This design was run with a modified .lib file in place of the original IHP SG13G2 PDK's. Gate delays, capacitances and power were changed (see the excerpt below), so these are not the results of the original IHP SG13G2. The PDK's .lef, .gds and wire RC files are unchanged.

===== src/rtl/ysyx_22041207_arb_pkg.sv =====
// Shared types and widths for the IF/LS memory arbiter.
package ysyx_22041207_arb_pkg;

  localparam int unsigned ADDR_W = 64;
  localparam int unsigned DATA_W = 64;
  localparam int unsigned MASK_W = DATA_W / 8;
  // Starvation counter width; covers STARVE_LIMIT up to 15.
  localparam int unsigned CNT_W  = 4;

  typedef enum logic [1:0] {
    StIdle   = 2'd0,
    StIfBusy = 2'd1,
    StLsBusy = 2'd2
  } arb_state_e;

  typedef enum logic [1:0] {
    OwnNone = 2'd0,
    OwnIf   = 2'd1,
    OwnLs   = 2'd2
  } owner_e;

endpackage


===== src/rtl/ysyx_22041207_starve_cnt.sv =====
// Saturating count of LS grants issued while a fetch is waiting.
module ysyx_22041207_starve_cnt
  import ysyx_22041207_arb_pkg::*;
#(
  parameter int unsigned LIMIT = 4
) (
  input  logic clk,
  input  logic rst,
  input  logic inc,
  input  logic clr,
  output logic at_limit
);

  localparam logic [CNT_W-1:0] LimitVal = CNT_W'(LIMIT);

  logic [CNT_W-1:0] cnt_q, cnt_d;

  // Clear wins over increment; stop counting once the limit is reached.
  always_comb begin
    cnt_d = cnt_q;
    if (clr) begin
      cnt_d = '0;
    end else if (inc && (cnt_q != LimitVal)) begin
      cnt_d = cnt_q + CNT_W'(1);
    end
  end

  // Counter register.
  always_ff @(posedge clk or posedge rst) begin
    if (rst) begin
      cnt_q <= '0;
    end else begin
      cnt_q <= cnt_d;
    end
  end

  assign at_limit = (cnt_q == LimitVal);

endmodule


===== src/rtl/ysyx_22041207_mem_arb.sv =====
// Two-requester (instruction fetch / load-store) arbiter for a single memory
// port with at most one outstanding transaction. LS has priority; defining
// YSYX_22041207_ARB_FAIR_EN adds a starvation guard that forces an IF grant
// after STARVE_LIMIT consecutive LS grants while IF is waiting.
module ysyx_22041207_mem_arb
  import ysyx_22041207_arb_pkg::*;
#(
  parameter int unsigned STARVE_LIMIT = 4
) (
  input  logic              clk,
  input  logic              rst,
  input  logic              if_req,
  input  logic [ADDR_W-1:0] if_addr,
  input  logic              if_flush,
  output logic              if_gnt,
  output logic              if_rvalid,
  output logic [DATA_W-1:0] if_rdata,
  input  logic              ls_req,
  input  logic              ls_wen,
  input  logic [ADDR_W-1:0] ls_addr,
  input  logic [DATA_W-1:0] ls_wdata,
  input  logic [MASK_W-1:0] ls_wmask,
  output logic              ls_gnt,
  output logic              ls_rvalid,
  output logic [DATA_W-1:0] ls_rdata,
  output logic              mem_req,
  output logic              mem_wen,
  output logic [ADDR_W-1:0] mem_addr,
  output logic [DATA_W-1:0] mem_wdata,
  output logic [MASK_W-1:0] mem_wmask,
  input  logic              mem_ready,
  input  logic [DATA_W-1:0] mem_rdata
);

  if (STARVE_LIMIT < 1 || STARVE_LIMIT > 15) begin : g_limit_check
    $error("STARVE_LIMIT must be in 1..15");
  end

  arb_state_e        state_q, state_d;
  owner_e            pick;
  logic [ADDR_W-1:0] addr_q;
  logic [DATA_W-1:0] wdata_q;
  logic [MASK_W-1:0] wmask_q;
  logic              wen_q;
  logic              drop_q;
  logic              if_rvalid_q, ls_rvalid_q;
  logic [DATA_W-1:0] if_rdata_q, ls_rdata_q;
  logic              if_ok, force_if, busy, if_done, ls_done, if_deliver;

  // A flush in IDLE blocks the fetch from being granted that cycle.
  assign if_ok = if_req & ~if_flush;

`ifdef YSYX_22041207_ARB_FAIR_EN
  logic starve_inc, starve_clr;
  assign starve_inc = (pick == OwnLs) & if_req;
  assign starve_clr = (pick == OwnIf) | ((state_q == StIdle) & ~if_req);

  ysyx_22041207_starve_cnt #(
    .LIMIT(STARVE_LIMIT)
  ) u_starve_cnt (
    .clk     (clk),
    .rst     (rst),
    .inc     (starve_inc),
    .clr     (starve_clr),
    .at_limit(force_if)
  );
`else
  assign force_if = 1'b0;
`endif

  // Grant selection and next state; grants are held off while reset is active.
  always_comb begin
    state_d = state_q;
    pick    = OwnNone;
    unique case (state_q)
      StIdle: begin
        if (!rst) begin
          if (if_ok && (!ls_req || force_if)) begin
            pick = OwnIf;
          end else if (ls_req) begin
            pick = OwnLs;
          end
        end
        if (pick == OwnIf) begin
          state_d = StIfBusy;
        end else if (pick == OwnLs) begin
          state_d = StLsBusy;
        end
      end
      StIfBusy, StLsBusy: begin
        if (mem_ready) state_d = StIdle;
      end
      default: state_d = StIdle;
    endcase
  end

  assign busy       = (state_q != StIdle);
  assign if_done    = (state_q == StIfBusy) & mem_ready;
  assign ls_done    = (state_q == StLsBusy) & mem_ready;
  // A flush arriving with mem_ready still kills the fetch result.
  assign if_deliver = if_done & ~drop_q & ~if_flush;

  // State, latched request fields, drop flag and response registers.
  always_ff @(posedge clk or posedge rst) begin
    if (rst) begin
      state_q     <= StIdle;
      addr_q      <= '0;
      wdata_q     <= '0;
      wmask_q     <= '0;
      wen_q       <= 1'b0;
      drop_q      <= 1'b0;
      if_rvalid_q <= 1'b0;
      ls_rvalid_q <= 1'b0;
      if_rdata_q  <= '0;
      ls_rdata_q  <= '0;
    end else begin
      state_q <= state_d;
      if (pick == OwnLs) begin
        addr_q  <= ls_addr;
        wdata_q <= ls_wdata;
        wmask_q <= ls_wmask;
        wen_q   <= ls_wen;
      end else if (pick == OwnIf) begin
        addr_q  <= if_addr;
        wdata_q <= '0;
        wmask_q <= '0;
        wen_q   <= 1'b0;
      end
      if (state_q == StIfBusy) begin
        drop_q <= if_done ? 1'b0 : (drop_q | if_flush);
      end else begin
        drop_q <= 1'b0;
      end
      if_rvalid_q <= if_deliver;
      ls_rvalid_q <= ls_done;
      if (if_deliver) if_rdata_q <= mem_rdata;
      if (ls_done)    ls_rdata_q <= mem_rdata;
    end
  end

  assign if_gnt    = (pick == OwnIf);
  assign ls_gnt    = (pick == OwnLs);
  assign if_rvalid = if_rvalid_q;
  assign ls_rvalid = ls_rvalid_q;
  assign if_rdata  = if_rdata_q;
  assign ls_rdata  = ls_rdata_q;

  assign mem_req   = busy;
  assign mem_wen   = busy & wen_q;
  assign mem_addr  = busy ? addr_q  : '0;
  assign mem_wdata = busy ? wdata_q : '0;
  assign mem_wmask = busy ? wmask_q : '0;

endmodule


===== config.mk =====
export PLATFORM = ihp-sg13g2
export DESIGN_NAME = ysyx_22041207_mem_arb
export DESIGN_NICKNAME = d
export VERILOG_FILES = /design/src/rtl/ysyx_22041207_arb_pkg.sv /design/src/rtl/ysyx_22041207_starve_cnt.sv /design/src/rtl/ysyx_22041207_mem_arb.sv
export SDC_FILE = /design/constraint.sdc
export NUM_CORES = 1
export LEC_CHECK = 0
export BUFFER_PORTS_ARGS = -buffer_cell sg13g2_buf_2
export CAP_MARGIN = 40
export CORE_MARGIN = 30
export CORE_UTILIZATION = 45
export CTS_BUF_LIST = sg13g2_buf_8
export CTS_CLUSTER_DIAMETER = 150
export CTS_CLUSTER_SIZE = 7
export DETAILED_ROUTE_END_ITERATION = 10
export LIB_FILES = /design/modified/sg13g2_stdcell_typ_1p20V_25C.lib
export PLACE_DENSITY = 0.76
export SYNTH_ARGS = -nofsm -noshare
export SYNTH_HDL_FRONTEND = slang
export SYNTH_SLANG_ARGS = --single-unit

===== constraint.sdc =====
create_clock -name clk -period 3.6 [get_ports clk]
set_clock_uncertainty 0.2 [all_clocks]
set_input_delay 0.36 -clock clk [delete_from_list [all_inputs] [get_ports clk]]
set_output_delay 0.36 -clock clk [all_outputs]
set_load 0.02 [all_outputs]

===== ihp-sg13g2_excerpts/config.mk =====
# From ihp-sg13g2/config.mk (excerpt)
# The design's config.mk overrides what is set with ?=.
export DONT_USE_CELLS += \
sg13g2_lgcp_1 \
sg13g2_sighold \
sg13g2_slgcp_1 \
sg13g2_dfrbp_2
export MIN_ROUTING_LAYER    ?= Metal2
export MAX_ROUTING_LAYER    ?= Metal5

===== ihp-sg13g2_excerpts/tech.lef =====
# From ihp-sg13g2/lef/sg13g2_tech.lef (excerpt)
LAYER Metal2
  TYPE ROUTING ;
  DIRECTION VERTICAL ;
  PITCH 0.48 ;
  WIDTH 0.20 ;
END Metal2
LAYER Metal3
  TYPE ROUTING ;
  DIRECTION HORIZONTAL ;
  PITCH 0.42 ;
  WIDTH 0.20 ;
END Metal3
LAYER Metal4
  TYPE ROUTING ;
  DIRECTION VERTICAL ;
  PITCH 0.48 ;
  WIDTH 0.20 ;
END Metal4
LAYER Metal5
  TYPE ROUTING ;
  DIRECTION HORIZONTAL ;
  PITCH 0.42 ;
  WIDTH 0.20 ;
END Metal5
# From ihp-sg13g2/lef/sg13g2_stdcell.lef (excerpt)
SITE CoreSite
  CLASS CORE ;
  SIZE 0.48 BY 3.78 ;
END CoreSite

===== ihp-sg13g2_excerpts/setRC.tcl =====
# From ihp-sg13g2/setRC.tcl (excerpt)
# Resistance in kohm and capacitance in pF, per um of wire. Final timing uses extracted values instead.
set_layer_rc -layer Metal2 -resistance 2.53519E-03 -capacitance 1.69121E-04
set_layer_rc -layer Metal3 -resistance 1.54329E-03 -capacitance 1.82832E-04
set_layer_rc -layer Metal4 -resistance 6.31424E-04 -capacitance 1.66454E-04
set_layer_rc -layer Metal5 -resistance 6.84051E-04 -capacitance 8.57431E-05
set_wire_rc -signal -resistance 2.07259E-03 -capacitance 1.73072E-04
set_wire_rc -clock -resistance 2.48603E-03 -capacitance 1.44812E-04

===== ihp-sg13g2_excerpts/modified/cells.lib =====
/* Modified .lib (not the original IHP SG13G2 values) */
/* Excerpt of the modified library that the flow read. Cells: for some kinds of gate, the type with
   the most instances after synthesis of the first run. It also covers part of the worst setup path
   after synthesis of the first run. Some of that path's arcs have their delay table, with only the
   index points near the path's slews and loads. Further tables are examples, with their first few
   index points only. Other cells, attributes and tables are omitted. */
/* /design/modified/sg13g2_stdcell_typ_1p20V_25C.lib (modified) */
library (sg13g2_stdcell_typ_1p20V_25C) {
  delay_model : table_lookup;
  capacitive_load_unit (1,pf);
  leakage_power_unit : "1pW";
  time_unit : "1ns";
  voltage_unit : "1V";
  input_threshold_pct_fall : 50;
  input_threshold_pct_rise : 50;
  nom_voltage : 1.2;
  output_threshold_pct_fall : 50;
  output_threshold_pct_rise : 50;
  slew_lower_threshold_pct_fall : 20;
  slew_lower_threshold_pct_rise : 20;
  slew_upper_threshold_pct_fall : 80;
  slew_upper_threshold_pct_rise : 80;
  power_lut_template (POWER_7x7ds1) {
    variable_1 : input_transition_time;
    variable_2 : total_output_net_capacitance;
  }
  lu_table_template (TIMING_DELAY_7x7ds1) {
    variable_1 : input_net_transition;
    variable_2 : total_output_net_capacitance;
  }
  power_lut_template (passive_POWER_7x1ds1) {
    variable_1 : input_transition_time;
  }
  cell (sg13g2_a21oi_1) {
    area : 9.072;
    cell_leakage_power : 124.78;
    pin (Y) {
      direction : "output";
      function : "!((A1*A2)+B1)";
      timing () {
        related_pin : "A1";
        timing_sense : negative_unate;
        timing_type : combinational;
        cell_rise (TIMING_DELAY_7x7ds1) {
          index_1 ("0.0186, 0.0966");
          index_2 ("0.001, 0.0234");
          values ( \
            "0.0309607, 0.117944", \
            "0.0479475, 0.139367" \
          );
        }
      }
    }
    pin (A1) {
      direction : "input";
      capacitance : 0.00274267;
      rise_capacitance : 0.00271719;
      fall_capacitance : 0.00276815;
    }
    pin (A2) {
      direction : "input";
      capacitance : 0.00277504;
      rise_capacitance : 0.0028172;
      fall_capacitance : 0.00273288;
    }
    pin (B1) {
      direction : "input";
      capacitance : 0.00261924;
      rise_capacitance : 0.00268341;
      fall_capacitance : 0.00255509;
    }
  }
  cell (sg13g2_and2_1) {
    area : 9.072;
    cell_leakage_power : 90.8226;
    pin (X) {
      direction : "output";
      function : "(A*B)";
      timing () {
        related_pin : "A";
        timing_sense : positive_unate;
        timing_type : combinational;
        cell_rise (TIMING_DELAY_7x7ds1) {
          index_1 ("0.0186, 0.0966");
          index_2 ("0.001, 0.0234");
          values ( \
            "0.0483972, 0.0986099", \
            "0.0718957, 0.122819" \
          );
        }
      }
    }
    pin (A) {
      direction : "input";
      capacitance : 0.00277139;
      rise_capacitance : 0.00277336;
      fall_capacitance : 0.00276941;
    }
    pin (B) {
      direction : "input";
      capacitance : 0.00276437;
      rise_capacitance : 0.00282256;
      fall_capacitance : 0.00270619;
    }
  }
  cell (sg13g2_buf_1) {
    area : 7.2576;
    pin (X) {
      direction : "output";
      function : "A";
      timing () {
        related_pin : "A";
        timing_sense : positive_unate;
        timing_type : combinational;
        cell_fall (TIMING_DELAY_7x7ds1) {
          index_1 ("0.0186, 0.0966");
          index_2 ("0.0234, 0.039, 0.0648");
          values ( \
            "0.0571822, 0.0756702, 0.106089", \
            "0.0753321, 0.093855, 0.124298" \
          );
        }
      }
    }
    pin (A) {
      direction : "input";
      capacitance : 0.00298767;
      rise_capacitance : 0.0030264;
      fall_capacitance : 0.00294895;
    }
  }
  cell (sg13g2_buf_2) {
    area : 9.072;
    cell_leakage_power : 110.742;
    pin (X) {
      direction : "output";
      function : "A";
      timing () {
        related_pin : "A";
        timing_sense : positive_unate;
        timing_type : combinational;
        cell_fall (TIMING_DELAY_7x7ds1) {
          index_1 ("0.0186, 0.0966");
          index_2 ("0.001, 0.0468, 0.078");
          values ( \
            "0.0323553, 0.064961, 0.0835842", \
            "0.0515842, 0.084879, 0.103547" \
          );
        }
      }
    }
    pin (A) {
      direction : "input";
      capacitance : 0.00345742;
      rise_capacitance : 0.00351516;
      fall_capacitance : 0.00339969;
    }
  }
  cell (sg13g2_buf_4) {
    area : 14.5152;
    pin (X) {
      direction : "output";
      function : "A";
      timing () {
        related_pin : "A";
        timing_sense : positive_unate;
        timing_type : combinational;
        cell_fall (TIMING_DELAY_7x7ds1) {
          index_1 ("0.0186, 0.0966");
          index_2 ("0.001, 0.0936");
          values ( \
            "0.0330956, 0.0671224", \
            "0.0529179, 0.0874792" \
          );
        }
      }
    }
    pin (A) {
      direction : "input";
      capacitance : 0.00488684;
      rise_capacitance : 0.00509414;
      fall_capacitance : 0.00467955;
    }
  }
  cell (sg13g2_dfrbpq_1) {
    area : 48.9888;
    cell_leakage_power : 387.992;
    pin (Q) {
      direction : "output";
      function : "IQ";
      timing () {
        related_pin : "CLK";
        timing_sense : non_unate;
        timing_type : rising_edge;
        cell_rise (TIMING_DELAY_7x7ds1) {
          index_1 ("0.0186, 0.0966");
          index_2 ("0.001, 0.0234");
          values ( \
            "0.0875347, 0.124071", \
            "0.108574, 0.145433" \
          );
        }
      }
    }
    pin (CLK) {
      direction : "input";
      capacitance : 0.0026035;
      rise_capacitance : 0.00279119;
      fall_capacitance : 0.00238453;
      internal_power () {
        rise_power (passive_POWER_7x1ds1) {
          index_1 ("0.0186, 0.0966");
          values ( \
            "0.0111573, 0.0107671" \
          );
        }
      }
    }
    pin (D) {
      direction : "input";
      capacitance : 0.00133444;
      rise_capacitance : 0.00132496;
      fall_capacitance : 0.00134394;
    }
    pin (RESET_B) {
      direction : "input";
      capacitance : 0.00478146;
      rise_capacitance : 0.00479079;
      fall_capacitance : 0.00477368;
    }
    ff (IQ,IQN) {
      clear : "RESET_B'";
      clocked_on : "CLK";
      next_state : "D";
    }
  }
  cell (sg13g2_inv_1) {
    area : 5.4432;
    cell_leakage_power : 45.9923;
    pin (Y) {
      direction : "output";
      function : "!(A)";
      timing () {
        related_pin : "A";
        timing_sense : negative_unate;
        timing_type : combinational;
        cell_rise (TIMING_DELAY_7x7ds1) {
          index_1 ("0.0186, 0.0966, 0.174");
          index_2 ("0.001, 0.0234");
          values ( \
            "0.0106936, 0.0441464", \
            "0.0207134, 0.0662371", \
            "0.0257188, 0.0837356" \
          );
        }
      }
    }
    pin (A) {
      direction : "input";
      capacitance : 0.00338359;
      rise_capacitance : 0.00344466;
      fall_capacitance : 0.00332254;
    }
  }
  cell (sg13g2_mux2_1) {
    area : 18.144;
    cell_leakage_power : 258.656;
    pin (X) {
      direction : "output";
      function : "(!S*A0)+(S*A1)";
      timing () {
        related_pin : "A0";
        timing_sense : positive_unate;
        timing_type : combinational;
        cell_rise (TIMING_DELAY_7x7ds1) {
          index_1 ("0.0186, 0.0966, 0.174");
          index_2 ("0.001, 0.0234, 0.039");
          values ( \
            "0.043547, 0.0824729, 0.10694", \
            "0.0631221, 0.102231, 0.126752", \
            "0.0764428, 0.116044, 0.140644" \
          );
        }
      }
      internal_power () {
        related_pin : "S";
        rise_power (POWER_7x7ds1) {
          index_1 ("0.0186, 0.0966");
          index_2 ("0.001, 0.0234");
          values ( \
            "0.0087137, 0.00907908", \
            "0.00862601, 0.00897286" \
          );
        }
      }
    }
    pin (A0) {
      direction : "input";
      capacitance : 0.00328105;
      rise_capacitance : 0.00333115;
      fall_capacitance : 0.00323093;
    }
    pin (A1) {
      direction : "input";
      capacitance : 0.00340384;
      rise_capacitance : 0.00345374;
      fall_capacitance : 0.00335394;
    }
    pin (S) {
      direction : "input";
      capacitance : 0.00595937;
      rise_capacitance : 0.00601398;
      fall_capacitance : 0.00590476;
    }
  }
  cell (sg13g2_nand3_1) {
    area : 9.072;
    cell_leakage_power : 59.2857;
    pin (Y) {
      direction : "output";
      function : "!(A*B*C)";
      timing () {
        related_pin : "A";
        timing_sense : negative_unate;
        timing_type : combinational;
        cell_rise (TIMING_DELAY_7x7ds1) {
          index_1 ("0.0186, 0.0966, 0.174");
          index_2 ("0.001, 0.0234");
          values ( \
            "0.0181892, 0.0634649", \
            "0.0349989, 0.0939813", \
            "0.0433402, 0.118231" \
          );
        }
      }
      internal_power () {
        related_pin : "C";
        rise_power (POWER_7x7ds1) {
          index_1 ("0.0186, 0.0966, 0.174");
          index_2 ("0.001, 0.0234, 0.039");
          values ( \
            "0.0020024, 0.00201255, 0.00197882", \
            "0.00182163, 0.0019217, 0.00191677", \
            "0.00187262, 0.00187368, 0.00190075" \
          );
        }
      }
    }
    pin (A) {
      direction : "input";
      capacitance : 0.00273578;
      rise_capacitance : 0.00276995;
      fall_capacitance : 0.00270161;
    }
    pin (B) {
      direction : "input";
      capacitance : 0.00285902;
      rise_capacitance : 0.00295916;
      fall_capacitance : 0.00275887;
    }
    pin (C) {
      direction : "input";
      capacitance : 0.00283021;
      rise_capacitance : 0.00294524;
      fall_capacitance : 0.00271519;
    }
  }
  cell (sg13g2_nor2_1) {
    area : 7.2576;
    cell_leakage_power : 56.388;
    pin (Y) {
      direction : "output";
      function : "!(A+B)";
    }
    pin (A) {
      direction : "input";
      capacitance : 0.00383126;
      rise_capacitance : 0.00379535;
      fall_capacitance : 0.00386717;
    }
    pin (B) {
      direction : "input";
      capacitance : 0.00367802;
      rise_capacitance : 0.00377089;
      fall_capacitance : 0.00358513;
    }
  }
  cell (sg13g2_nor4_1) {
    area : 10.8864;
    pin (Y) {
      direction : "output";
      function : "!(A+B+C+D)";
      timing () {
        related_pin : "B";
        timing_sense : negative_unate;
        timing_type : combinational;
        cell_rise (TIMING_DELAY_7x7ds1) {
          index_1 ("0.0186, 0.0966");
          index_2 ("0.001, 0.0234, 0.039");
          values ( \
            "0.0843395, 0.28714, 0.426404", \
            "0.103387, 0.307121, 0.44684" \
          );
        }
      }
    }
    pin (A) {
      direction : "input";
      capacitance : 0.0037633;
      rise_capacitance : 0.00372002;
      fall_capacitance : 0.00380657;
    }
    pin (B) {
      direction : "input";
      capacitance : 0.00378378;
      rise_capacitance : 0.00377228;
      fall_capacitance : 0.00379527;
    }
    pin (C) {
      direction : "input";
      capacitance : 0.00374514;
      rise_capacitance : 0.00376257;
      fall_capacitance : 0.00372768;
    }
    pin (D) {
      direction : "input";
      capacitance : 0.00356906;
      rise_capacitance : 0.00368482;
      fall_capacitance : 0.00345332;
    }
  }
  cell (sg13g2_o21ai_1) {
    area : 9.072;
    cell_leakage_power : 111.443;
    pin (Y) {
      direction : "output";
      function : "!((A1+A2)*B1)";
      timing () {
        related_pin : "A1";
        timing_sense : negative_unate;
        timing_type : combinational;
        cell_rise (TIMING_DELAY_7x7ds1) {
          index_1 ("0.0186, 0.0966, 0.174");
          index_2 ("0.001, 0.0234");
          values ( \
            "0.0360944, 0.120759", \
            "0.0514881, 0.138257", \
            "0.0614974, 0.153233" \
          );
        }
      }
    }
    pin (A1) {
      direction : "input";
      capacitance : 0.00364127;
      rise_capacitance : 0.00374131;
      fall_capacitance : 0.00354123;
    }
    pin (A2) {
      direction : "input";
      capacitance : 0.00360785;
      rise_capacitance : 0.00380974;
      fall_capacitance : 0.00340595;
    }
    pin (B1) {
      direction : "input";
      capacitance : 0.0034664;
      rise_capacitance : 0.00356359;
      fall_capacitance : 0.00336921;
    }
  }
  cell (sg13g2_or4_1) {
    area : 14.5152;
    cell_leakage_power : 81.9119;
    pin (X) {
      direction : "output";
      function : "(A+B+C+D)";
      timing () {
        related_pin : "A";
        timing_sense : positive_unate;
        timing_type : combinational;
        cell_rise (TIMING_DELAY_7x7ds1) {
          index_1 ("0.0186, 0.0966");
          index_2 ("0.001, 0.0234, 0.039");
          values ( \
            "0.058093, 0.117984, 0.155983", \
            "0.0951418, 0.154901, 0.192913" \
          );
        }
      }
    }
    pin (A) {
      direction : "input";
      capacitance : 0.00300191;
      rise_capacitance : 0.00301718;
      fall_capacitance : 0.00298663;
    }
    pin (B) {
      direction : "input";
      capacitance : 0.00289669;
      rise_capacitance : 0.00293741;
      fall_capacitance : 0.00285599;
    }
    pin (C) {
      direction : "input";
      capacitance : 0.00285869;
      rise_capacitance : 0.00291783;
      fall_capacitance : 0.00279957;
    }
    pin (D) {
      direction : "input";
      capacitance : 0.00276346;
      rise_capacitance : 0.00288442;
      fall_capacitance : 0.00264249;
    }
  }
}

# results with the modified .lib
Word-level counts from Yosys, hierarchy flattened
Index checks and enable logic that the tools add are counted.
{ "classes": {"n_eq_ne": 8, "mux": 22, "bitwise_logic": 9, "reduce_logical": 7} }
{ "ops": {"columns": ["operator", "n"], "rows": [
  ["$mux 64", 6],
  ["$mux 8", 3],
  ["$mux 2", 8],
  ["$and 1x1->1", 6],
  ["$eq 2x1->1 const B", 3],
  ["$eq 2x2->1 const B", 3],
  ["$mux 1", 4],
  ["$pmux 2 s2", 1],
  ["$reduce_bool 2->1", 2],
  ["$ne 3x3->1 const B", 1],
  ["$logic_not 2->1", 1],
  ["$ne 2x2->1 const B", 1],
  ["$not 1->1", 2],
  ["$reduce_and 2->1", 1],
  ["$reduce_or 2->1", 1],
  ["$logic_and 1x1->1", 1],
  ["$logic_not 1->1", 1],
  ["$or 1x1->1", 1]
]} }
{ "totals": {"reg_bits": 270, "inputBits": 271, "out_inout_bits": 270, "wordCells": 56} }

Longest topological paths before layout
Gate-level depths: netlist of the first run.
{ "logic_depth": {"ltp_word": 10, "mapped_depth": 7, "mapped_depth_nobuf": 3} }

Worst setup path after synthesis of the first run
OpenSTA, ideal clock, no wires.
{ "synth_path": {"path_type": "input to output", "start": "in ls_req", "end": "out if_gnt", "arrival_time_ns": 0.823, "required_time_ns": 3.040, "slack_ns": 2.217, "stages": 4, "path_buffers": 3, "path_cell_list": "buf_2 > buf_4 > buf_1 > nor4_1"} }
{ "synth_via": {"elab_chain_cells": 7, "word_cells_on_any_way": 8, "cone_classes": "1 x eq/ne; 5 x mux; 2 x reduce/logical"} }
{ "synth_rtl": {"columns": ["element", "line_no", "rtl"], "rows": [
  ["from (decl)", "ysyx_22041207_mem_arb.sv:18", "input logic ls_req,"],
  ["$logic_not 1->1", "ysyx_22041207_mem_arb.sv:78", "if (if_ok && (!ls_req || force_if)) begin"],
  ["$logic_and 1x1->1", "ysyx_22041207_mem_arb.sv:78", null],
  ["$mux 2 *", "ysyx_22041207_mem_arb.sv:78", null],
  ["$mux 2 *", "ysyx_22041207_mem_arb.sv:77", "if (!rst) begin"],
  ["$mux 2 * (2 in series)", "ysyx_22041207_mem_arb.sv:75", "unique case (state_q)"],
  ["$eq 2x1->1 *", "ysyx_22041207_mem_arb.sv:141", "assign if_gnt = (pick == OwnIf);"],
  ["to (decl)", "ysyx_22041207_mem_arb.sv:15", "output logic if_gnt,"]
]} }
Mark *: on every way between the ends. The rest lies on a longest branch, timed or not. The select of a mux whose other input is x is not followed.

Worst setup path after layout of the first run
{ "layout_path": {"start": "reg state_q[0]", "end": "out mem_wdata[9]"} }
{ "layout_via": {"elab_chain_cells": 2} }
{ "layout_rtl": {"columns": ["element", "line_no", "rtl"], "rows": [
  ["from (decl)", "ysyx_22041207_mem_arb.sv:39", "arb_state_e state_q, state_d;"],
  ["from (signal assigned)", "ysyx_22041207_mem_arb.sv:106", "state_q <= StIdle;"],
  ["from (signal assigned)", "ysyx_22041207_mem_arb.sv:117", "state_q <= state_d;"],
  ["$reduce_bool 2->1", "ysyx_22041207_mem_arb.sv:97", "assign busy = (state_q != StIdle);"],
  ["$mux 64", "ysyx_22041207_mem_arb.sv:151", "assign mem_wdata = busy ? wdata_q : '0;"],
  ["to (decl)", "ysyx_22041207_mem_arb.sv:29", "output logic [DATA_W-1:0] mem_wdata,"]
]} }
No other way between the ends.

Cells and area after synthesis of the first run, for the excerpt's cell types
{ "synth_cell_usage": {"columns": ["lib_cell", "n", "total_area_um2"], "rows": [
  ["dfrbpq_1", 270, 13227.0],
  ["mux2_1", 256, 4644.9],
  ["inv_1", 80, 435.5],
  ["nor2_1", 75, 544.3],
  ["nand3_1", 74, 671.3],
  ["o21ai_1", 73, 662.3],
  ["and2_1", 65, 589.7],
  ["buf_2", 31, 281.2],
  ["buf_1", 20, 145.2],
  ["buf_4", 10, 145.2],
  ["nor4_1", 2, 21.8],
  ["a21oi_1", 2, 18.1],
  ["or4_1", 1, 14.5],
  ["types not in the excerpt (8)", 18, 324.8],
  ["all cells", 977, 21725.6]
]} }

Cell delays on the worst setup path before layout of the first run
OpenSTA, ideal clock, no wires.
{ "synth_path_start": {"path_type": "input to output", "input_arrival_ns": 0.3600} }
{ "synth_arcs": {"columns": ["lib_cell", "arc", "edge_in_out", "in_slew_ns", "output_load_pF", "cell_delay_ns", "t_out_ns"], "rows": [
  ["buf_2", "A -> X", "fall -> fall", 0.0000, 0.0172, 0.0393, 0.3993],
  ["buf_4", "A -> X", "fall -> fall", 0.0205, 0.0451, 0.0498, 0.4490],
  ["buf_1", "A -> X", "fall -> fall", 0.0257, 0.0569, 0.0985, 0.5475],
  ["nor4_1", "B -> Y", "fall -> rise", 0.0955, 0.0200, 0.2759, 0.8234]
]} }
{ "synth_path_end": {"arrival_time_ns": 0.8234, "required_time_ns": 3.0400, "slack_ns": 2.2166} }

# results with the modified .lib
==> results of run 1 <==
## through the flow
| step | power [mW] | cell area, sq um |
|---|---|---|
| after detailed placement | 7.24 | 26800 |
| after floorplan | 6.48 | 21700 |
| after CTS | 9.23 | 32300 |
| after global placement | 7.19 | 26800 |
| final | 9.37 | 32300 |
| after global routing | 9.67 | 32300 |
## critical path: stages (launching register included)
cell and delay, ns:
dfrbpq_1 0.14, nor2_2 0.12, buf_1 0.11, buf_1 0.12, buf_1 0.11, buf_1 0.09
buf_1 0.09, nor2_1 0.05, buf_2 0.05
## synth_stat cells, drive strengths merged (2+ instances only)
master  number  share of area, %
buf         71               3.7
nor2        76               2.6
dfrbpq     270                61
nand2b       2             0.084
o21ai       73               3.0
a21oi        3              0.15
nor2b        2              0.10
nor4         2              0.10
mux2       256                21
and2        65               2.7
nand3       74               3.1
inv         80               2.0
## sequential cells by signal, indices dropped and copies added (netlist names)
signal,count
addr_q,64
drop_q,1
if_rdata,64
if_rvalid,1
ls_rdata,64
ls_rvalid,1
state_q,2
wdata_q,64
wen_q,1
wmask_q,8
## area by class of cell
cell class                      count  area share [%]
Clock inverter                      1          0.0225
Multi-Input combinational cell    556            22.4
Inverter                           80            1.35
Clock buffer                       49            3.58
Sequential cell                   270            40.9
Timing Repair Buffer              945            31.7
## logic make-up (layout without fill, tap and decap cells)
group	after synthesis	in the layout	synth area share, %
muxes	256	256	21.4
buffers and inverters	151	1075	5.72
DFF	270	270	60.9
and+or+nand+nor	224	224	8.82
AOI/OAI and AO/OA	76	76	3.20
## routing by layer
layer / up-vias / global-route usage, % / wire length (microns)
Metal1: 5361 / - / -
Metal2: 5318 / 26.4 / 35200
Metal3: 229 / 19.7 / 34300
Metal4: 2 / 0.216 / 1510
Metal5: - / 0 / 49
## power by group
group | switching [mW] | internal, mW
combinational | 1.33 | 1.19
sequential | 0.249 | 5.16
clock | 0.833 | 0.607
total | 2.42 | 6.96
## how the worst min path moves through the flow
stage | start | to | slack [ns] | cells past startpoint
floorplan | wdata_q[0]$_DFFE_PP0P_ | wdata_q[0]$_DFFE_PP0P_ | -0.05 | 2
global placement | wmask_q[0]$_DFFE_PP0P_ | wmask_q[0]$_DFFE_PP0P_ | -0.04 | 2
detailed placement | wdata_q[17]$_DFFE_PP0P_ | wdata_q[17]$_DFFE_PP0P_ | -0.04 | 2
CTS | drop_q$_DFF_PP0_ | drop_q$_DFF_PP0_ | 0.003 | 2
global route | wdata_q[55]$_DFFE_PP0P_ | wdata_q[55]$_DFFE_PP0P_ | 0.02 | 2
finish | wdata_q[55]$_DFFE_PP0P_ | wdata_q[55]$_DFFE_PP0P_ | 0.003 | 2
## what timing repair did
item | in CTS | in global routing
endpoints found under the hold margin | 265 | 0
gates resized for setup | 0 | 0
setup buffers | 0 | 0
hold buffers | 265 | 0
==> results_dict.tcl, run 1 <==
set metrics [dict create \
    drtPass1Iterations 5 \
    dieArea_sq_um 78200 \
    clock-root-buffer "buf_8" \
    drt_iter0_drc 536 \
    holdWs_ns 0.00345 \
    cts.sinks 270 \
    ioPinCount 541 \
    tns_ns 0 \
    placed_cells 1586 \
    r2r-end "if_rdata[48]$_DFFE_PP0P_" \
    yosysSeqAreaShare_pct 60.9 \
    die_y_microns 280 \
    multi_input_area_sq_um 7260 \
    setup_viol 0 \
    leakage_nw 1070 \
    fin_ws_ns 2.00 \
    setup.worst_path.start "state_q[0]$_DFFE_PP0P_" \
    relSlewSlack_pct 83.2 \
    hold_viol 0 \
    syn_inst 977 \
    ys_ff_latch 270 \
    h-tree-depth 3 \
    fin_crit_ns 1.60 \
    ff2ff_setup_slack_ns 2.22 \
    start_kind "flip-flop" \
    place_ws_ns 1.94 \
    syn_nets 1248 \
    reg2regPathDepth 6 \
    drc_errors 0 \
    arrival_ns 1.04 \
    vias 10910 \
    r2r-start "state_q[0]$_DFFE_PP0P_" \
    rsz0062_at_grt "no" \
    final_util_pct 67.2 \
    clock_path_buffers 3 \
    start_util_pct 45.2 \
    grt_pass1_wl_microns 99100 \
    maxCapViolCount 0 \
    nets 2172 \
    ant_nets 0 \
    drt-total-wl_microns 71000 \
    syn_area_per_cell_sq_um 22.2 \
    grt_usage_pct 11.4 \
    dp_hpwl_microns 52100 \
    gp_congestion 0.653 \
    core_area_sq_um 48100 \
    mostFrequentLayoutCell "buf_2" \
    clk_latency_ns 0.15 \
    insertedDiodeCount 0 \
    drive_gt1_share_pct 31.2 \
    fin_crit_sh_pct 44.4 \
    crit_type "reg2out" \
    drv_fanout 0 \
    area_growth_syn_to_layout_pct 48.8 \
    die_x_microns 280 \
    ys_types 21 \
    syn_area_sq_um 21700 \
    end_kind "primary output" \
    vias_per_cell 5.74 \
    cts_tree "built" \
    synth_top_flop_cell "dfrbpq_1" \
    min_path_type "reg2reg" \
    fin_cells 1901 \
    most-common-layout-cells "buf_2, dfrbpq_1, dlygate4sd3_1" \
    grt-ovfl-total 0 \
    ys.warnings.count 1 \
    crit_required_ns 3.04 \
    cts_buffers 48 \
    grt_pass1_vias 11879 \
    final.fill_count 2072 \
    fp-row-count 58 \
    grt_max_degree 9 \
    antenna_found_initial 0 \
    nWellTaps 0 \
    power_density_nw_per_um2 290 \
    outcome "complete, no violations" \
    path_clk_slew_ns 0.02 \
    slew_violations 0 \
    seq_area_sq_um 13200 \
    io_buffers 540 \
    ir_drop_mv 3.57 \
    max_freq_ghz 0.626 \
    wl_per_cell_microns 37.4 \
    setup.worst_path.end "mem_wdata[9]" \
    worst_slew_pin_slew_ns 0.422 \
    crit_fanout 8 \
]
Note: power is estimated with default switching activity, not from simulation.
==> inputs of run 2 (changes only) <==
--- a/config.mk
+++ b/config.mk
@@ -14,7 +14,7 @@
 export CTS_CLUSTER_SIZE = 7
 export DETAILED_ROUTE_END_ITERATION = 10
 export LIB_FILES = /design/modified/sg13g2_stdcell_typ_1p20V_25C.lib
-export PLACE_DENSITY = 0.76
+export PLACE_DENSITY = 0.79
 export SYNTH_ARGS = -nofsm -noshare
 export SYNTH_HDL_FRONTEND = slang
 export SYNTH_SLANG_ARGS = --single-unit
==> constraint.sdc (replaced) <==
create_clock -name clk -period 1.4 [get_ports clk]
set_clock_uncertainty 0.2 [all_clocks]
set_input_delay 0.14 -clock clk [delete_from_list [all_inputs] [get_ports clk]]
set_output_delay 0.14 -clock clk [all_outputs]
set_load 0.02 [all_outputs]
# results with the modified .lib
==> results_dict.tcl, run 2 (synthesized netlist as in run 1, its figures left out) <==
set metrics [dict create \
    area_growth_syn_to_layout_pct 69.8 \
    drt-total-wl_microns 99100 \
    hold_viol 0 \
    r2r-end "wdata_q[17]$_DFFE_PP0P_" \
    rsz0062_at_grt "no" \
    fin_crit_sh_pct 95.6 \
    worst_slew_pin_slew_ns 0.263 \
    cts_setup_buffers 0 \
    gr-usage-metal4_pct 0.608 \
    cts_tree "built" \
    max_freq_ghz 0.747 \
    die_y_microns 280 \
    sw_frac_of_total_pct 28.6 \
    path_clk_slew_ns 0.02 \
    insertedDiodeCount 0 \
    wl_per_cell_microns 45.4 \
    grt_pass1_vias 12409 \
    core_area_sq_um 48100 \
    final_util_pct 76.7 \
    placed_cells 1601 \
    grt_usage_pct 13.1 \
    drt_iter0_drc 1348 \
    arrival_ns 1.22 \
    slowest_stage "dlygate4sd3_1" \
    route.metal4.wl_microns 10700 \
    setup.worst_path.start "rst" \
    start_kind "primary input" \
    most-common-layout-cells "buf_2, dlygate4sd3_1, dfrbpq_1" \
    grt_max_degree 9 \
    metal2_length_microns 48100 \
    critPathMaxStageDelay_ns 0.21 \
    drive_gt1_share_pct 28.6 \
    dieArea_sq_um 78200 \
    clock-root-buffer "buf_8" \
    crit_required_ns 1.28 \
    multi_input_area_sq_um 7260 \
    crit_family "buffers and inverters" \
    cts_buffers 48 \
    cts_resized 0 \
    ioPinCount 541 \
    maxCapViolCount 0 \
    dp_hpwl_microns 51900 \
    clock_path_buffers 3 \
    crit_cells 9 \
    io_buffers 540 \
    setup.worst_path.end "wdata_q[25]$_DFFE_PP0P_" \
    die_x_microns 280 \
    drc_errors 0 \
    power_density_nw_per_um2 690 \
    seq_area_sq_um 13200 \
    grt-ovfl-total 0 \
    slew_violations 0 \
    final.fill_count 1502 \
    crit_fanout 8 \
    fin_cells 2181 \
    grt_pass1_wl_microns 112000 \
    busiest_layer "Metal2" \
    gp_congestion 0.637 \
    use_metal2_pct 32.6 \
    tns_ns 0 \
    drv_fanout 0 \
    grtUsagemetal3_pct 20.4 \
    end_kind "flip-flop" \
    power_frac_clock_pct 15.5 \
    r2r-start "state_q[0]$_DFFE_PP0P_" \
    p_int_mw 18.2 \
    ff2ff_setup_slack_ns 0.09 \
    setup_viol 0 \
    vias 14371 \
    power_frac_seq_pct 55.8 \
    power_switching_mw 7.29 \
    cts.sinks 270 \
    dr_wl_metal3_microns 39900 \
    power_frac_comb_pct 28.7 \
    outcome "complete, no violations" \
    start_util_pct 45.2 \
    ant_nets 0 \
    vias_per_cell 6.59 \
    nWellTaps 0 \
    cp.buffers_inverters 6 \
    cp_cell_sequence "dlygate4sd3_1 -> buf_2 -> or3_1 -> a21oi_2 -> buf_8 -> buf_2 -> buf_1 -> o21ai_1 -> dlygate4sd3_1" \
    clk_latency_ns 0.14 \
    fin_crit_ns 1.34 \
    min_path_type "reg2reg" \
    crit_type "in2reg" \
    nets 2452 \
    mostFrequentLayoutCell "buf_2" \
    power.total_mw 25.5 \
    drtPass1Iterations 5 \
    antenna_found_initial 0 \
    leakage_nw 927 \
    h-tree-depth 3 \
    fp-row-count 58 \
    relSlewSlack_pct 89.5 \
    ir_drop_mv 8.91 \
    reg2regPathDepth 8 \
]
run 2: changes by cell type in the layout (fill, tap and decap cells not counted), sizes merged:
cell	change
dlygate4sd3	+265
buf	+15
run 2: layer usage:
layer / vias to the layer above / part of all wire, %
Metal5: - / 0.40
Metal4: 46 / 11
Metal3: 1190 / 40
Metal2: 7213 / 48
Metal1: 5922 / -
run 2: cell type report:
class	instances	share of cell area (%)
Timing Repair Buffer	1225	40.1
Multi-Input combinational cell	556	19.7
Sequential cell	270	35.9
Clock inverter	1	0.0197
Clock buffer	49	3.13
Inverter	80	1.20
run 2: metrics by stage:
stage / setup WS (ns) / instance area (sq um) / hold slack [ns]
after global placement: 0.328 / 27100 / -0.0445
after CTS: 0.138 / 33600 / -0.0990
after detailed placement: 0.306 / 27100 / -0.0440
after global routing: 0.0393 / 36900 / -0.00421
final: 0.0618 / 36900 / 0.00137
after floorplan: 0.418 / 21700 / -0.0502
run 2: what timing repair did:
action | in CTS | in global routing
hold endpoints to repair | 268 | 72
hold buffers | 331 | 199
endpoints found under the setup margin | 0 | 0
run 2: worst min-delay path by stage:
stage / from / to / slack, ns / cells past startpoint
floorplan: wdata_q[0]$_DFFE_PP0P_ / wdata_q[0]$_DFFE_PP0P_ / -0.05 / 2
global placement: wdata_q[0]$_DFFE_PP0P_ / wdata_q[0]$_DFFE_PP0P_ / -0.04 / 2
detailed placement: wmask_q[5]$_DFFE_PP0P_ / wmask_q[5]$_DFFE_PP0P_ / -0.04 / 2
CTS: mem_rdata[12] / ls_rdata[12]$_DFFE_PP0P_ / -0.1 / 2
global route: addr_q[5]$_DFFE_PP0P_ / addr_q[5]$_DFFE_PP0P_ / -0.004 / 1
finish: state_q[0]$_DFFE_PP0P_ / state_q[1]$_DFFE_PP0P_ / 0.001 / 1
run 2: power by group through the flow:
| stage | Sequential, mW | Combinational (mW) | Clock (mW) |
|---|---|---|---|
| finish | 14.2 | 7.31 | 3.94 |
| global route | 14.3 | 7.61 | 4.15 |
| CTS | 13.9 | 5.97 | 3.62 |
| detailed placement | 14.0 | 4.66 | 0 |
| global placement | 13.9 | 4.58 | 0 |
| floorplan | 14.4 | 2.19 | 0 |
==> inputs of run 3 (changes only) <==
--- a/config.mk
+++ b/config.mk
@@ -14,7 +14,7 @@
 export CTS_CLUSTER_SIZE = 7
 export DETAILED_ROUTE_END_ITERATION = 10
 export LIB_FILES = /design/modified/sg13g2_stdcell_typ_1p20V_25C.lib
-export PLACE_DENSITY = 0.79
+export PLACE_DENSITY = 0.91
 export SYNTH_ARGS = -nofsm -noshare
 export SYNTH_HDL_FRONTEND = slang
 export SYNTH_SLANG_ARGS = --single-unit
==> constraint.sdc (replaced) <==
create_clock -name clk -period 1.4 [get_ports clk]
set_clock_uncertainty 0.2 [all_clocks]
set_input_delay 0.07 -clock clk [delete_from_list [all_inputs] [get_ports clk]]
set_output_delay 0.07 -clock clk [all_outputs]
set_load 0.02 [all_outputs]
# results with the modified .lib
==> results_dict.tcl, run 3 (synthesized netlist as in run 1, its figures left out) <==
set metrics [dict create \
    outcome "finished with violations" \
    violations "hold timing" \
    tns_ns 0 \
    power_frac_seq_pct 55.7 \
    nWellTaps 0 \
    power_density_nw_per_um2 694 \
    cp_cell_sequence "dlygate4sd3_1 -> buf_2 -> or3_1 -> a21oi_2 -> buf_1 -> buf_1 -> mux2_1 -> dlygate4sd3_1" \
    sw_frac_of_total_pct 29.4 \
    insertedDiodeCount 0 \
    nets 2460 \
    max_freq_ghz 0.738 \
    min_path_type "reg2reg" \
    die_x_microns 280 \
    cts_tree "built" \
    leakage_nw 935 \
    p_int_mw 18.1 \
    worst_slew_pin_slew_ns 0.337 \
    drv_fanout 0 \
    seq_area_sq_um 13200 \
    route.metal4.wl_microns 15300 \
    power_frac_comb_pct 28.7 \
    routed.top_layer "Metal5" \
    power_switching_mw 7.56 \
    clock-root-buffer "buf_8" \
    drive_gt1_share_pct 27.8 \
    vias_per_cell 6.93 \
    most-common-layout-cells "buf_2, dlygate4sd3_1, dfrbpq_1" \
    fp-row-count 58 \
    ant_nets 0 \
    slowest_stage "dlygate4sd3_1" \
    r2r-end "wdata_q[60]$_DFFE_PP0P_" \
    maxCapViolCount 0 \
    io_buffers 540 \
    final.fill_count 1417 \
    start_util_pct 45.2 \
    grt_max_degree 9 \
    dp_hpwl_microns 52700 \
    drtPass1Iterations 5 \
    grt_usage_pct 14.3 \
    ir_drop_mv 9.96 \
    antenna_found_initial 0 \
    holdPathStages 1 \
    metal2_length_microns 50100 \
    ioPinCount 541 \
    h-tree-depth 3 \
    grt_pass1_wl_microns 121000 \
    min_to "addr_q[27]$_DFFE_PP0P_" \
    placed_cells 1597 \
    crit_type "in2reg" \
    fin_ws_ns 0.0454 \
    fin_cells 2189 \
    final_util_pct 76.9 \
    hold_viol 6 \
    drt_iter0_drc 1686 \
    arrival_ns 1.23 \
    area_growth_syn_to_layout_pct 70.2 \
    dieArea_sq_um 78200 \
    mostFrequentLayoutCell "buf_2" \
    ff2ff_setup_slack_ns 0.05 \
    path_clk_slew_ns 0.02 \
    slew_violations 0 \
    start_kind "primary input" \
    fin_crit_ns 1.35 \
    rsz0062_at_grt "no" \
    relSlewSlack_pct 86.6 \
    setup.worst_path.start "rst" \
    grt-ovfl-total 0 \
    power_frac_clock_pct 15.6 \
    end_kind "flip-flop" \
    critPathMaxStageDelay_ns 0.21 \
    grt_pass1_vias 12891 \
    reg2regPathDepth 9 \
    die_y_microns 280 \
    wl_per_cell_microns 49.2 \
    setup_viol 0 \
    fin_crit_sh_pct 96.8 \
    clock_path_buffers 3 \
    r2r-start "state_q[0]$_DFFE_PP0P_" \
    gp_congestion 0.643 \
    dr_wl_metal3_microns 42000 \
    crit_required_ns 1.28 \
    cts_buffers 48 \
    vias 15171 \
    drt-total-wl_microns 108000 \
    hp-start "addr_q[27]$_DFFE_PP0P_" \
    place_ws_ns 0.347 \
    cts.sinks 270 \
    multi_input_area_sq_um 7260 \
    crit_fanout 8 \
    holdWs_ns -0.0215 \
    drc_errors 0 \
    crit_family "buffers and inverters" \
    core_area_sq_um 48100 \
    cp.buffers_inverters 5 \
    clk_latency_ns 0.15 \
]
## run 3: changes by cell type in the layout (fill, tap and decap cells not counted)
cell	before	now
buf_1	125	139
buf_2	563	550
buf_4	4	2
buf_8	52	51
dlygate4sd3_1	530	540
## run 3: stage by stage
stage,total power [mW],cell area (sq um)
global placement,18.5,27000
CTS,23.4,33500
global route,26.2,37000
floorplan,16.6,21700
detailed placement,18.7,27000
finish,25.7,37000
## run 3: layer usage
layer | up-vias | track usage [%]
Metal4 | 82 | 1.90
Metal1 | 5942 | -
Metal3 | 1612 | 20.7
Metal2 | 7535 | 36.2
Metal5 | - | 0.0310
## run 3: final cells by class
cell class | instances | share of cell area, %
clock buffer | 49 | 3.13
clock inverter | 1 | 0.0196
inverter | 80 | 1.19
multi-input combinational | 556 | 19.6
sequential | 270 | 35.8
timing repair buffer | 1233 | 40.3
## run 3: repair_timing
action,CTS,global route
endpoints found under the setup margin,0,2
hold buffers,331,209
endpoints found under the hold margin,308,118
gates resized for setup,0,0
setup buffers,0,2
## run 3: power groups by stage
stage          clock (mW)  combinational (mW)  sequential [mW]
2_1_floorplan           0                2.19             14.4
3_3_place_gp            0                4.52             13.9
3_5_place_dp            0                4.65             14.0
4_1_cts              3.61                5.85             14.0
5_1_grt              4.20                7.62             14.4
6_report             4.00                7.38             14.3
## run 3: how the worst max path moves through the flow
stage / endpoint / cells after the start / slack [ns]
floorplan: addr_q[0]$_DFFE_PP0P_ / 1 / 0.49
global placement: wdata_q[20]$_DFFE_PP0P_ / 7 / 0.38
detailed placement: wdata_q[13]$_DFFE_PP0P_ / 7 / 0.35
CTS: wdata_q[13]$_DFFE_PP0P_ / 8 / 0.17
global route: addr_q[47]$_DFFE_PP0P_ / 8 / 0.02
finish: addr_q[47]$_DFFE_PP0P_ / 8 / 0.05
